==> src/rtl/mul_div_unit_pkg.sv <==
// rtl/mul_div_unit_pkg.sv - op and state types shared by the iterative multiply/divide unit
package HighLevelControl;

  typedef enum logic [2:0] {
    MUL    = 3'd0,
    MULH   = 3'd1,
    MULHSU = 3'd2,
    MULHU  = 3'd3,
    DIV    = 3'd4,
    DIVU   = 3'd5,
    REM    = 3'd6,
    REMU   = 3'd7
  } mulDivOp;

  typedef enum logic [2:0] {
    IDLE = 3'd0,
    PREP = 3'd1,
    ITER = 3'd2,
    FIX  = 3'd3,
    DONE = 3'd4
  } mulDivState;

  function automatic logic op_is_div(mulDivOp op);
    return (op == DIV) || (op == DIVU) || (op == REM) || (op == REMU);
  endfunction

  function automatic logic op_is_quot(mulDivOp op);
    return (op == DIV) || (op == DIVU);
  endfunction

  // MUL only needs the low half, which is sign-agnostic, so it runs unsigned
  function automatic logic op_a_signed(mulDivOp op);
    return (op == MULH) || (op == MULHSU) || (op == DIV) || (op == REM);
  endfunction

  function automatic logic op_b_signed(mulDivOp op);
    return (op == MULH) || (op == DIV) || (op == REM);
  endfunction

endpackage

==> src/rtl/mul_div_sign_fix.sv <==
// rtl/mul_div_sign_fix.sv - conditional two's complement (abs value on entry, sign restore on exit)
module mul_div_sign_fix #(
  parameter int WIDTH = 32
) (
  input  logic [WIDTH-1:0] i_val,
  input  logic             i_neg,
  output logic [WIDTH-1:0] o_val
);

  assign o_val = i_neg ? (~i_val + {{(WIDTH-1){1'b0}}, 1'b1}) : i_val;

endmodule

==> src/rtl/mul_div_unit.sv <==
// rtl/mul_div_unit.sv - iterative RV32M/RV64M multiply/divide, one result bit per cycle
module mul_div_unit
  import HighLevelControl::*;
#(
  parameter int WIDTH = 32
) (
  input  logic             clk,
  input  logic             reset,
  input  logic             Start,
  input  logic             Flush,
  input  logic [2:0]       Op,
  input  logic [WIDTH-1:0] OpA,
  input  logic [WIDTH-1:0] OpB,
  output logic             Busy,
  output logic             Done,
  output logic [WIDTH-1:0] Result
);

  if (WIDTH != 32 && WIDTH != 64) begin : g_bad_width
    $error("mul_div_unit: WIDTH must be 32 or 64");
  end

  localparam int CNT_W = $clog2(WIDTH);
  localparam logic [CNT_W-1:0] LAST = CNT_W'(WIDTH - 1);

  mulDivState         r_state;
  mulDivOp            r_op;
  logic [WIDTH-1:0]   r_a;       // operand A, then |A|, then quotient for divides
  logic [WIDTH-1:0]   r_b;       // operand B, then |B|; shifted right as multiplier
  logic [2*WIDTH:0]   r_acc;     // product with carry; low WIDTH+1 bits are the remainder
  logic [CNT_W-1:0]   r_cnt;
  logic               r_sign_a;
  logic               r_sign_b;
  logic               r_busy;
  logic               r_done;
  logic [WIDTH-1:0]   r_result;

  logic               w_sa_in;
  logic               w_sb_in;
  logic [WIDTH-1:0]   w_abs_a;
  logic [WIDTH-1:0]   w_abs_b;
  logic               w_b_zero;
  logic               w_ovf;
  logic               w_special;
  logic [WIDTH-1:0]   w_special_res;
  logic [WIDTH-1:0]   w_addend;
  logic [WIDTH:0]     w_mul_sum;
  logic [WIDTH:0]     w_trial;
  logic [WIDTH+1:0]   w_diff;
  logic               w_fits;
  logic [WIDTH:0]     w_rem_next;
  logic [2*WIDTH-1:0] w_prod;
  logic [WIDTH-1:0]   w_quot;
  logic [WIDTH-1:0]   w_rem;
  logic [WIDTH-1:0]   w_fix_res;

  assign w_sa_in = op_a_signed(r_op) & r_a[WIDTH-1];
  assign w_sb_in = op_b_signed(r_op) & r_b[WIDTH-1];

  mul_div_sign_fix #(.WIDTH(WIDTH)) u_abs_a (.i_val(r_a), .i_neg(w_sa_in), .o_val(w_abs_a));
  mul_div_sign_fix #(.WIDTH(WIDTH)) u_abs_b (.i_val(r_b), .i_neg(w_sb_in), .o_val(w_abs_b));

  // Divide-by-zero and signed overflow are resolved without iterating
  assign w_b_zero      = (r_b == {WIDTH{1'b0}});
  assign w_ovf         = ((r_op == DIV) || (r_op == REM)) &&
                         (r_a == {1'b1, {(WIDTH-1){1'b0}}}) && (r_b == {WIDTH{1'b1}});
  assign w_special     = op_is_div(r_op) && (w_b_zero || w_ovf);
  assign w_special_res = op_is_quot(r_op) ? (w_b_zero ? {WIDTH{1'b1}} : r_a)
                                          : (w_b_zero ? r_a : {WIDTH{1'b0}});

  // Shift-add step: add multiplicand into the high half, then shift the whole product right
  assign w_addend  = r_b[0] ? r_a : {WIDTH{1'b0}};
  assign w_mul_sum = r_acc[2*WIDTH:WIDTH] + {1'b0, w_addend};

  // Restoring step: shift next dividend bit into the remainder, subtract if it fits
  assign w_trial    = {r_acc[WIDTH-1:0], r_a[WIDTH-1]};
  assign w_diff     = {1'b0, w_trial} - {2'b00, r_b};
  assign w_fits     = ~w_diff[WIDTH+1];
  assign w_rem_next = w_fits ? w_diff[WIDTH:0] : w_trial;

  mul_div_sign_fix #(.WIDTH(2*WIDTH)) u_fix_prod (
    .i_val(r_acc[2*WIDTH-1:0]), .i_neg(r_sign_a ^ r_sign_b), .o_val(w_prod));
  mul_div_sign_fix #(.WIDTH(WIDTH)) u_fix_quot (
    .i_val(r_a), .i_neg(r_sign_a ^ r_sign_b), .o_val(w_quot));
  mul_div_sign_fix #(.WIDTH(WIDTH)) u_fix_rem (
    .i_val(r_acc[WIDTH-1:0]), .i_neg(r_sign_a), .o_val(w_rem));

  // Pick the architectural result out of the sign-corrected datapath
  always_comb begin
    w_fix_res = w_prod[WIDTH-1:0];
    case (r_op)
      MUL:                 w_fix_res = w_prod[WIDTH-1:0];
      MULH, MULHSU, MULHU: w_fix_res = w_prod[2*WIDTH-1:WIDTH];
      DIV, DIVU:           w_fix_res = w_quot;
      REM, REMU:           w_fix_res = w_rem;
      default:             w_fix_res = w_prod[WIDTH-1:0];
    endcase
  end

  // Control FSM with registered Busy/Done/Result and the iterating datapath
  always_ff @(posedge clk) begin
    if (reset) begin
      r_state  <= IDLE;
      r_op     <= MUL;
      r_a      <= '0;
      r_b      <= '0;
      r_acc    <= '0;
      r_cnt    <= '0;
      r_sign_a <= 1'b0;
      r_sign_b <= 1'b0;
      r_busy   <= 1'b0;
      r_done   <= 1'b0;
      r_result <= '0;
    end else begin
      r_done <= 1'b0;
      case (r_state)
        IDLE: begin
          if (Start && !Flush) begin
            r_op    <= mulDivOp'(Op);
            r_a     <= OpA;
            r_b     <= OpB;
            r_state <= PREP;
            r_busy  <= 1'b1;
          end
        end
        PREP: begin
          if (Flush) begin
            r_state <= IDLE;
            r_busy  <= 1'b0;
          end else if (w_special) begin
            r_result <= w_special_res;
            r_state  <= DONE;
            r_busy   <= 1'b0;
            r_done   <= 1'b1;
          end else begin
            r_a      <= w_abs_a;
            r_b      <= w_abs_b;
            r_sign_a <= w_sa_in;
            r_sign_b <= w_sb_in;
            r_acc    <= '0;
            r_cnt    <= '0;
            r_state  <= ITER;
          end
        end
        ITER: begin
          if (Flush) begin
            r_state <= IDLE;
            r_busy  <= 1'b0;
          end else begin
            if (op_is_div(r_op)) begin
              r_acc <= {{WIDTH{1'b0}}, w_rem_next};
              r_a   <= {r_a[WIDTH-2:0], w_fits};
            end else begin
              r_acc <= {1'b0, w_mul_sum, r_acc[WIDTH-1:1]};
              r_b   <= {1'b0, r_b[WIDTH-1:1]};
            end
            r_cnt <= r_cnt + CNT_W'(1);
            if (r_cnt == LAST) begin
              r_state <= FIX;
            end
          end
        end
        FIX: begin
          if (Flush) begin
            r_state <= IDLE;
            r_busy  <= 1'b0;
          end else begin
            r_result <= w_fix_res;
            r_state  <= DONE;
            r_busy   <= 1'b0;
            r_done   <= 1'b1;
          end
        end
        DONE: begin
          r_state <= IDLE;
        end
        default: begin
          r_state <= IDLE;
          r_busy  <= 1'b0;
        end
      endcase
    end
  end

  assign Busy   = r_busy;
  assign Done   = r_done;
  assign Result = r_result;

endmodule

==> config.mk <==
export PLATFORM = ihp-sg13g2
export DESIGN_NAME = mul_div_unit
export DESIGN_NICKNAME = d
export VERILOG_FILES = /design/src/rtl/mul_div_unit_pkg.sv /design/src/rtl/mul_div_sign_fix.sv /design/src/rtl/mul_div_unit.sv
export SDC_FILE = /design/constraint.sdc
export NUM_CORES = 1
export LEC_CHECK = 0
export BUFFER_PORTS_ARGS = -buffer_cell sg13g2_buf_2
export CAP_MARGIN = 20
export CORE_MARGIN = 25
export CORE_UTILIZATION = 60
export CTS_CLUSTER_SIZE = 5
export DETAILED_ROUTE_END_ITERATION = 8
export HOLD_SLACK_MARGIN = 0.03
export PLACE_DENSITY_LB_ADDON = 0.05
export SYNTH_ARGS = -nofsm -noshare
export SYNTH_HDL_FRONTEND = slang
export SYNTH_SLANG_ARGS = --single-unit
==> constraint.sdc <==
create_clock -name clk -period 7.8 [get_ports clk]
set_clock_uncertainty 0.05 [all_clocks]
set_input_delay 0.78 -clock clk [delete_from_list [all_inputs] [get_ports clk]]
set_output_delay 0.78 -clock clk [all_outputs]
set_load 0.05 [all_outputs]
Yosys cells after proc, flatten, opt, wreduce, memory -nomap -nowiden
Index checks and enable logic that the tools add are counted. Widths: inputs -> output; s select.

Bits in registers: 176.

Multiplexer cells: 52. Bitwise logic cells: 11. Reduce and logical (&&, ||, !) cells: 32. $add $sub $neg: 7. Eq/ne operators: 27.

Operator list (count): $mux 32 (21); $mux 65 (3); $pmux 32 s3 (2); $pmux 65 s2 (1); $mux 64 (2); $pmux 32 s4 (1); $add 32x1->32 const B (3); $not 32->32 (3); $add 64x1->64 const B (1); $eq 32x32->1 const B (2); $not 64->64 (1); $pmux 32 s2 (1); $sub 33x32->34 (1); $add 33x32->33 (1); $mux 33 (1); $logic_not 32->1 (1); $mux 3 (6); $ne 2x2->1 const B (9); $eq 3x3->1 const B (5); $mux 5 (3); $reduce_and 7->1 (2); $eq 3x2->1 const B (4); $pmux 3 s4 (1); $reduce_and 4->1 (3); other kinds (22) (51).

Depth between registers and ports, before layout
Gate-level depths: netlist of the first run.

Depth after elaboration: 9. Gate-level depth with buffers: 20. Depth with buffers taken out: 13.

By module
A second synthesis of the first run with hierarchy kept.

Cell total of the unflattened synthesis: 2891. Area, all modules: 35223.5 um2.

Modules (own cells, without submodules): mul_div_unit (instances 1, cells each 2271, area an instance 28276.1 um2); mul_div_sign_fix at u_abs_a ... (instances 4, cells each 98, area an instance 1103.2 um2); mul_div_sign_fix at u_fix_prod (instances 1, cells each 228, area an instance 2534.7 um2).

Worst setup path before layout of the first run
OpenSTA, ideal clock, no wires.

Path type: register -> register. Start point: register r_acc[2]. End point: register r_result[31], in the netlist Result[31]. Clock period less this slack: 2526 ps. Path buffers: 7. Slack: 5274 ps. Data arrival time: 2352 ps. Cell stages (with the launch flop): 21. Setup time: 123 ps. Cells stage by stage: dfrbpq_1 > buf_8 > or4_1 > buf_4 > or4_1 > buf_2 > or4_1 > buf_4 > nor4_2 > and4_1 > buf_2 > nand4_1 > buf_4 > or3_1 > buf_4 > nor3_2 > a21oi_2 > xnor2_1 > o21ai_1 > a22oi_1 > nor2_1.

Longest elaborated chain between the ends: 6. Elaborated cells between the ends (all ways): 9.

Ends and longest elaborated chain: start: declaration (line mul_div_unit.sv:30) `logic [2*WIDTH:0] r_acc;`; start signal: assignment (line mul_div_unit.sv:151) `r_acc <= {{WIDTH{1'b0}}, w_rem_next};`; start signal: assignment (line mul_div_unit.sv:154) `r_acc <= {1'b0, w_mul_sum, r_acc[WIDTH-1:1]};`; $not 64->64 / $not 32->32 (equally long branches) (line mul_div_sign_fix.sv:10) `assign o_val = i_neg ? (~i_val + {{(WIDTH-1){1'b0}}, 1'b1}) : i_val;`; $add 64x1->64 / $add 32x1->32 (equally long branches) (line mul_div_sign_fix.sv:10); $mux 64 / $mux 32 (equally long branches) (line mul_div_sign_fix.sv:10); $pmux 32 s4 (*) (line mul_div_unit.sv:91) `case (r_op)`; $mux 32 (*) (line mul_div_unit.sv:164) `if (Flush) begin`; $pmux 32 s2 (*) (line mul_div_unit.sv:116) `case (r_state)`; end signal: assignment (line mul_div_unit.sv:131) `r_result <= w_special_res;`; end signal: assignment (line mul_div_unit.sv:168) `r_result <= w_fix_res;`; end: declaration (line mul_div_unit.sv:36) `logic [WIDTH-1:0] r_result;`.

Every way passes the cells marked *; elsewhere a longest branch is shown, timed or not. The select of a mux whose other input is x is not followed. A chain may end at the register's enable or synchronous reset.

Worst setup path after layout of the first run
Start point: register r_a[0]. End point: register r_result[6], in the netlist Result[6].

Longest elaborated chain between the ends: 7. Elaborated cells between the ends (all ways): 13.

Ends and longest elaborated chain: start: declaration (line mul_div_unit.sv:28) `logic [WIDTH-1:0] r_a;`; start signal: assignment (line mul_div_unit.sv:120) `r_a <= OpA;`; start signal: assignment (line mul_div_unit.sv:136) `r_a <= w_abs_a;`; start signal: assignment (line mul_div_unit.sv:152) `r_a <= {r_a[WIDTH-2:0], w_fits};`; branches (longest 7 deep; another with $add 32x1->32).

Parallel ways; which one is timed is not known. The select of a mux whose other input is x is not followed.

==> impl_metrics.toml, run 1 <==
[run_status]
status = "finished, violations left"
violations = "fanout limit"

[grt]
antenna_found_initial = 0
grt_max_degree = 17
grtUsageTotal_pct = 14.1
grt_pass1_wl_um = 138000
grt.overflow.total = 0
grt_pass1_vias = 20105

[die]
io-pin-count = 105
die_y_um = 288
nWellTaps = 0
dieWidth_um = 288
core_area_mm2 = 0.0556
initial_core_util_pct = 61.1
rows = 62
die_area_mm2 = 0.0828

[setup_path]
crit_type = "register to register"
critPathTopFamily = "simple AND/OR/NAND/NOR gates"
crit_slowest_cell = "nor4_2"
reg2reg_setup_slack_ns = 4.25
path_max_fanout = 8
crit_path_end_kind = "register"
crit_top_cell = "buf_1"
path_buf_inv = 4
critPathLaunchType = "register"
cp.arrival_ns = 3.75
cp_data_required_time_ns = 8.00
max_stage_delay_ns = 0.39
cp_cell_sequence = "nor3_2, nand3b_1, nor4_2, nand2_1, nor4_2, and4_1, o21ai_1, o21ai_1, nand2b_1, buf_1, buf_1, buf_1, buf_1, nor2_1, a21oi_1, nor2_1"

[timing]
relSlewSlack_pct = 71.0
rsz0062_at_grt = "false"
finalCriticalPeriod_ns = 3.55
drv_fanout = 1
max_slew.worst_pin.slew_ns = 0.727
fin_ws_ns = 4.25
drv_slew = 0
hold_violations = 0
fin_tns_setup_ns = 0
max_freq_mhz = 282
post-route-period-util_pct = 45.5
setup-violations-final = 0

[yosys]
yosysSeqAreaShare_pct = 25.3
synthFlopType = "dfrbpq_1"
synth-seq-cells = 175
synthDistinctLibCells = 37
synth.avg_cell_area_um2 = 12.1
synthCells = 2809
yosysWarningCount = 1
synthesis.area_mm2 = 0.0339

[layout]
layout-drive-gt1-share_pct = 5.92
fillCellCount = 3032
finalInstanceArea_mm2 = 0.0366
nNetsFinal = 3131
n_antenna_cell = 0
stdcell_count = 3073
syn_to_final_growth_pct = 7.73

[route]
routed-via-count = 21234
post-route-drc-count = 0
drt-vias-per-instance = 6.91
wl_um = 90700
drtAntennaViolNets = 0
wire_per_inst_um = 29.5
dr.pass1.iters = 7
drt_iter0_markers = 2044

[clocking]
cts_resized = 0
root_buffer = "buf_8"
postCtsSetupRepairBufs = 0
path_clk_slew_ns = 0.04
cts_made_buffers = 49
cts.sinks = 175
cts_hold_buf = 0
clkLatencyLatePin_ns = 0.38
cts_tree = "done"
cts_buffer_depth = 3
h-tree-depth = 5

[power]
powerDensity_mw_per_mm2 = 70.7
ir_drop_mv = 2.00
comb_power_share_pct = 14.2
internal-power_mw = 1.99
p_total_mw = 2.59
switching_share_pct = 23.1
clock_power_share_pct = 36.6
pwr-share-seq_pct = 49.2
p_switching_mw = 0.598
p_leak_nw = 1340

[place]
hpwl_um = 72900
placed_cells_incl_taps = 3009
place_area_mm2 = 0.0350
port_buffers = 104
place_congestion = 0.538
post-place-ws_ns = 4.36

[flow_run]
cap_violations = 0

[worst_hold_path]
min_path_type = "register to register"
-- flip-flops by register name, summed over array words and instances (netlist names) --
register / count
r_acc: 64
Result: 32
r_a: 32
r_b: 32
r_cnt: 5
r_op: 3
r_state: 3
Busy: 1
Done: 1
r_sign_a: 1
r_sign_b: 1
-- power groups by stage --
stage / Clock [mW] / Combinational [mW] / Sequential (mW)
2_1_floorplan: 0 / 0.290 / 1.26
3_3_place_gp: 0 / 0.346 / 1.28
3_5_place_dp: 0 / 0.352 / 1.28
4_1_cts: 0.948 / 0.354 / 1.27
5_1_grt: 0.989 / 0.400 / 1.27
6_report: 0.946 / 0.366 / 1.27
-- kinds of logic after synthesis --
kind of cell    after synthesis  share of synthesized area (%)
mux                          27                           1.44
xor+xnor                    208                           8.90
flops                       175                           25.3
compound gates              825                           24.6
buf+inv                     483                           11.7
other cells                   1                         0.0214
simple gates               1090                           28.1
-- synthesized netlist by cell type, drive strengths merged, types with 59 or more instances --
cell type,n,area (um2)
nand2,196,1430
a221oi,77,1120
nand2b,74,677
buf,402,3520
a22oi,175,1900
a21oi,201,1840
o21ai,337,3060
nor3,118,1130
nor2,336,2440
nand3,101,916
xnor2,155,2250
or2,59,535
inv,81,441
dfrbpq,175,8570
-- area by class of cell --
cell class              count  area (um2)  area share, %
tie cells                 175        1270           3.47
inverters                  81         441           1.21
repair buffers            428        3290           9.01
multi-input cells        2150       21400           58.5
flip-flops and latches    175        8570           23.5
clock buffers              49        1500           4.11
clock inverters            15        81.6          0.223
-- path summary, 6_finish.rpt --
check | startpoint | end | cells past startpoint
worst min register to register | Result[13] | Result[13] | 2
worst min-delay path | Result[13] | Result[13] | 2
worst max-delay path | r_a[0] | Result[6] | 16
worst max register to register | r_a[0] | Result[6] | 16
-- worst register-to-register path, stage delays in order, from the launching register on --
cell	delay, ns
dfrbpq_1	0.24
nor3_2	0.22
nand3b_1	0.38
nor4_2	0.39
nand2_1	0.29
nor4_2	0.27
and4_1	0.20
o21ai_1	0.13
o21ai_1	0.12
nand2b_1	0.20
buf_1	0.18
buf_1	0.17
buf_1	0.19
buf_1	0.18
nor2_1	0.09
a21oi_1	0.05
nor2_1	0.07
-- placed cells by master, fill, tap and decap left out, types with 33 or more instances in the layout --
cell type	synthesis	layout
o21ai_1	337	337
nor2_1	336	336
buf_1	278	324
a21oi_1	198	198
nand2_1	194	194
dfrbpq_1	175	175
tiehi	1	175
a22oi_1	175	175
xnor2_1	155	155
nor3_1	110	110
buf_2	76	104
nand3_1	101	101
inv_1	81	96
a221oi_1	77	77
nand2b_1	73	73
or2_1	59	59
xor2_1	53	53
and2_1	38	38
a21o_1	35	35
nor2b_1	33	33
buf_8	13	33
-- stage by stage --
step                      hold slack (ns)  util (%)
after global placement              0.241      62.9
after detailed placement            0.245      62.9
after floorplan                     0.241         -
final                               0.250      65.8
after CTS                           0.254      65.8
after global routing                0.272      65.8
-- layer usage --
metal / GRT usage, % / up-vias / routed length, um
Metal5: 0.184 / - / 562
Metal4: 1.10 / 38 / 7920
Metal2: 32.5 / 9838 / 40400
Metal1: - / 10161 / -
Metal3: 23.6 / 1197 / 41800
No activity file was read; power rests on OpenSTA's default activity.
==> run 2: changes to the inputs <==
- clock period: 7.8 -> 3.55 ns (I/O delays scaled with it)
==> run 2 against run 1 <==
The run still ends with fanout limit unresolved. Cell area increased by 0.51%. Critical path depth fell by 3. Final cell count rose by 0.78%. Sequential power up 120%. Sequential cell count unchanged. Count of clock-buffer cells in the layout unchanged. Critical endpoint is now Result[4].
==> impl_metrics.toml, run 2 (synthesized netlist as in run 1, its figures left out) <==
[run_status]
status = "finished, violations left"
violations = "fanout limit"

[layout]
largest_register = "r_acc"
utilization_pct = 66.1
largest_register_ffs = 64
n_antenna_cell = 0
multi_input_area_mm2 = 0.0214
regArea_mm2 = 0.00857
final_common_cell = "buf_1"
stdcell_count = 3097
fillCellCount = 3075
syn_to_final_growth_pct = 8.28
layout-drive-gt1-share_pct = 6.10
layout_common_cells = "buf_1 (341), o21ai_1 (337), nor2_1 (336), a21oi_1 (198), nand2_1 (194)"
nNetsFinal = 3155

[place]
port_buffers = 104
placed_cells_incl_taps = 3031
hpwl_um = 74300
place_congestion = 0.539

[grt]
grt_max_degree = 17
use_metal2_pct = 33.5
metal3_usage_pct = 24.2
grt_use_metal4_pct = 0.858
antenna_found_initial = 0
grt_pass1_vias = 20413
grt_most_used_layer = "Metal2"
grt.overflow.total = 0
grtUsageTotal_pct = 14.4
grt_pass1_wl_um = 141000

[die]
io-pin-count = 105
die_area_mm2 = 0.0828
initial_core_util_pct = 61.1
nWellTaps = 0
core_area_mm2 = 0.0556
rows = 62
die_y_um = 288
dieWidth_um = 288

[timing]
max_freq_mhz = 324
rsz0062_at_grt = "false"
whs_ns = 0.130
hold_violations = 0
drv_slew = 0
fin_tns_setup_ns = 0
drv_fanout = 1
relSlewSlack_pct = 73.0
post-route-period-util_pct = 87.0
max_slew.worst_pin.slew_ns = 0.678
finalCriticalPeriod_ns = 3.09
setup-violations-final = 0

[clocking]
cts_buffer_depth = 3
clkLatencyLatePin_ns = 0.38
path_clk_slew_ns = 0.03
cts.sinks = 175
root_buffer = "buf_8"
cts_tree = "done"
h-tree-depth = 5
cts_hold_buf = 0
cts_resized = 0
cts_made_buffers = 49
postCtsSetupRepairBufs = 0

[route]
drt_iter0_markers = 1796
drtAntennaViolNets = 0
drt-vias-per-instance = 6.90
wire_per_inst_um = 29.9
wl_um = 92600
dr.pass1.iters = 5
routed-via-count = 21378
post-route-drc-count = 0

[power]
p_switching_mw = 1.34
clock_power_share_pct = 36.7
p_leak_nw = 1320
pwr-share-seq_pct = 49.0
powerDensity_mw_per_mm2 = 155
comb_power_share_pct = 14.3
ir_drop_mv = 3.84
p_total_mw = 5.71
switching_share_pct = 23.5
internal-power_mw = 4.37

[setup_path]
crit_path_end_kind = "register"
crit_slowest_cell = "nand4_1"
max_stage_delay_ns = 0.35
worstReg2RegStart = "r_b[0]"
cp_cell_sequence = "or4_1, nor4_2, nand4_1, nor4_2, nand2b_1, or2_1, or2_1, nor2_1, buf_1, o21ai_1, a221oi_1, a21oi_1, nor2_1"
path_max_fanout = 8
cp.arrival_ns = 3.29
crit_type = "register to register"
path_buf_inv = 1
cp_data_required_time_ns = 3.75
critPathLaunchType = "register"
critPathTopFamily = "simple AND/OR/NAND/NOR gates"
worstSetupStartpoint = "r_b[0]"

[worst_hold_path]
min_path_type = "input pin to register"
hold_path_startpoint = "Start"

[flow_run]
cap_violations = 0
-- run 2: cell count changes in the layout (fill, tap and decap cells not counted) --
cell   before  now
buf_1     324  341
buf_2     104  111
-- run 2: path summary, 6_finish.rpt --
| check | slack [ns] | end | depth (start not counted) |
|---|---|---|---|
| worst max register to register | 0.46 | Result[4] | 13 |
| worst max-delay path | 0.46 | Result[4] | 13 |
| worst min-delay path | 0.13 | Busy | 3 |
| worst min register to register | 0.25 | Result[22] | 2 |
-- run 2: area by class of cell --
| cell class | instances | share of cell area [%] |
|---|---|---|
| Clock buffer | 49 | 4.09 |
| Clock inverter | 15 | 0.222 |
| Inverter | 81 | 1.20 |
| Multi-Input combinational cell | 2150 | 58.2 |
| Sequential cell | 175 | 23.3 |
| Tie cell | 175 | 3.46 |
| Timing Repair Buffer | 452 | 9.48 |
-- run 2: tightest hold or removal path, delay by kind of cell --
family	cells	cell delay, ns
AOI/OAI and AO/OA	1	0.06
buffers and inverters	1	0.07
and+or+nand+nor	1	0.04
-- run 2: per-stage QoR --
step	instance area, um2	setup WS [ns]
floorplan	35200	1.02
global placement	35100	0.415
detailed placement	35100	0.259
CTS	36700	0.253
global route	36700	0.181
finish	36700	0.461
-- run 2: per-layer routing --
layer   vias up  wire length (um)
Metal5        -               534
Metal4       47              7810
Metal3     1278             42900
Metal2     9856             41300
Metal1    10197                 -
-- run 2: power groups by stage --
stage	clock (mW)	sequential, mW	combinational [mW]
2_1_floorplan	0	2.77	0.637
3_3_place_gp	0	2.82	0.771
3_5_place_dp	0	2.82	0.786
4_1_cts	2.10	2.79	0.791
5_1_grt	2.19	2.80	0.894
6_report	2.10	2.80	0.816
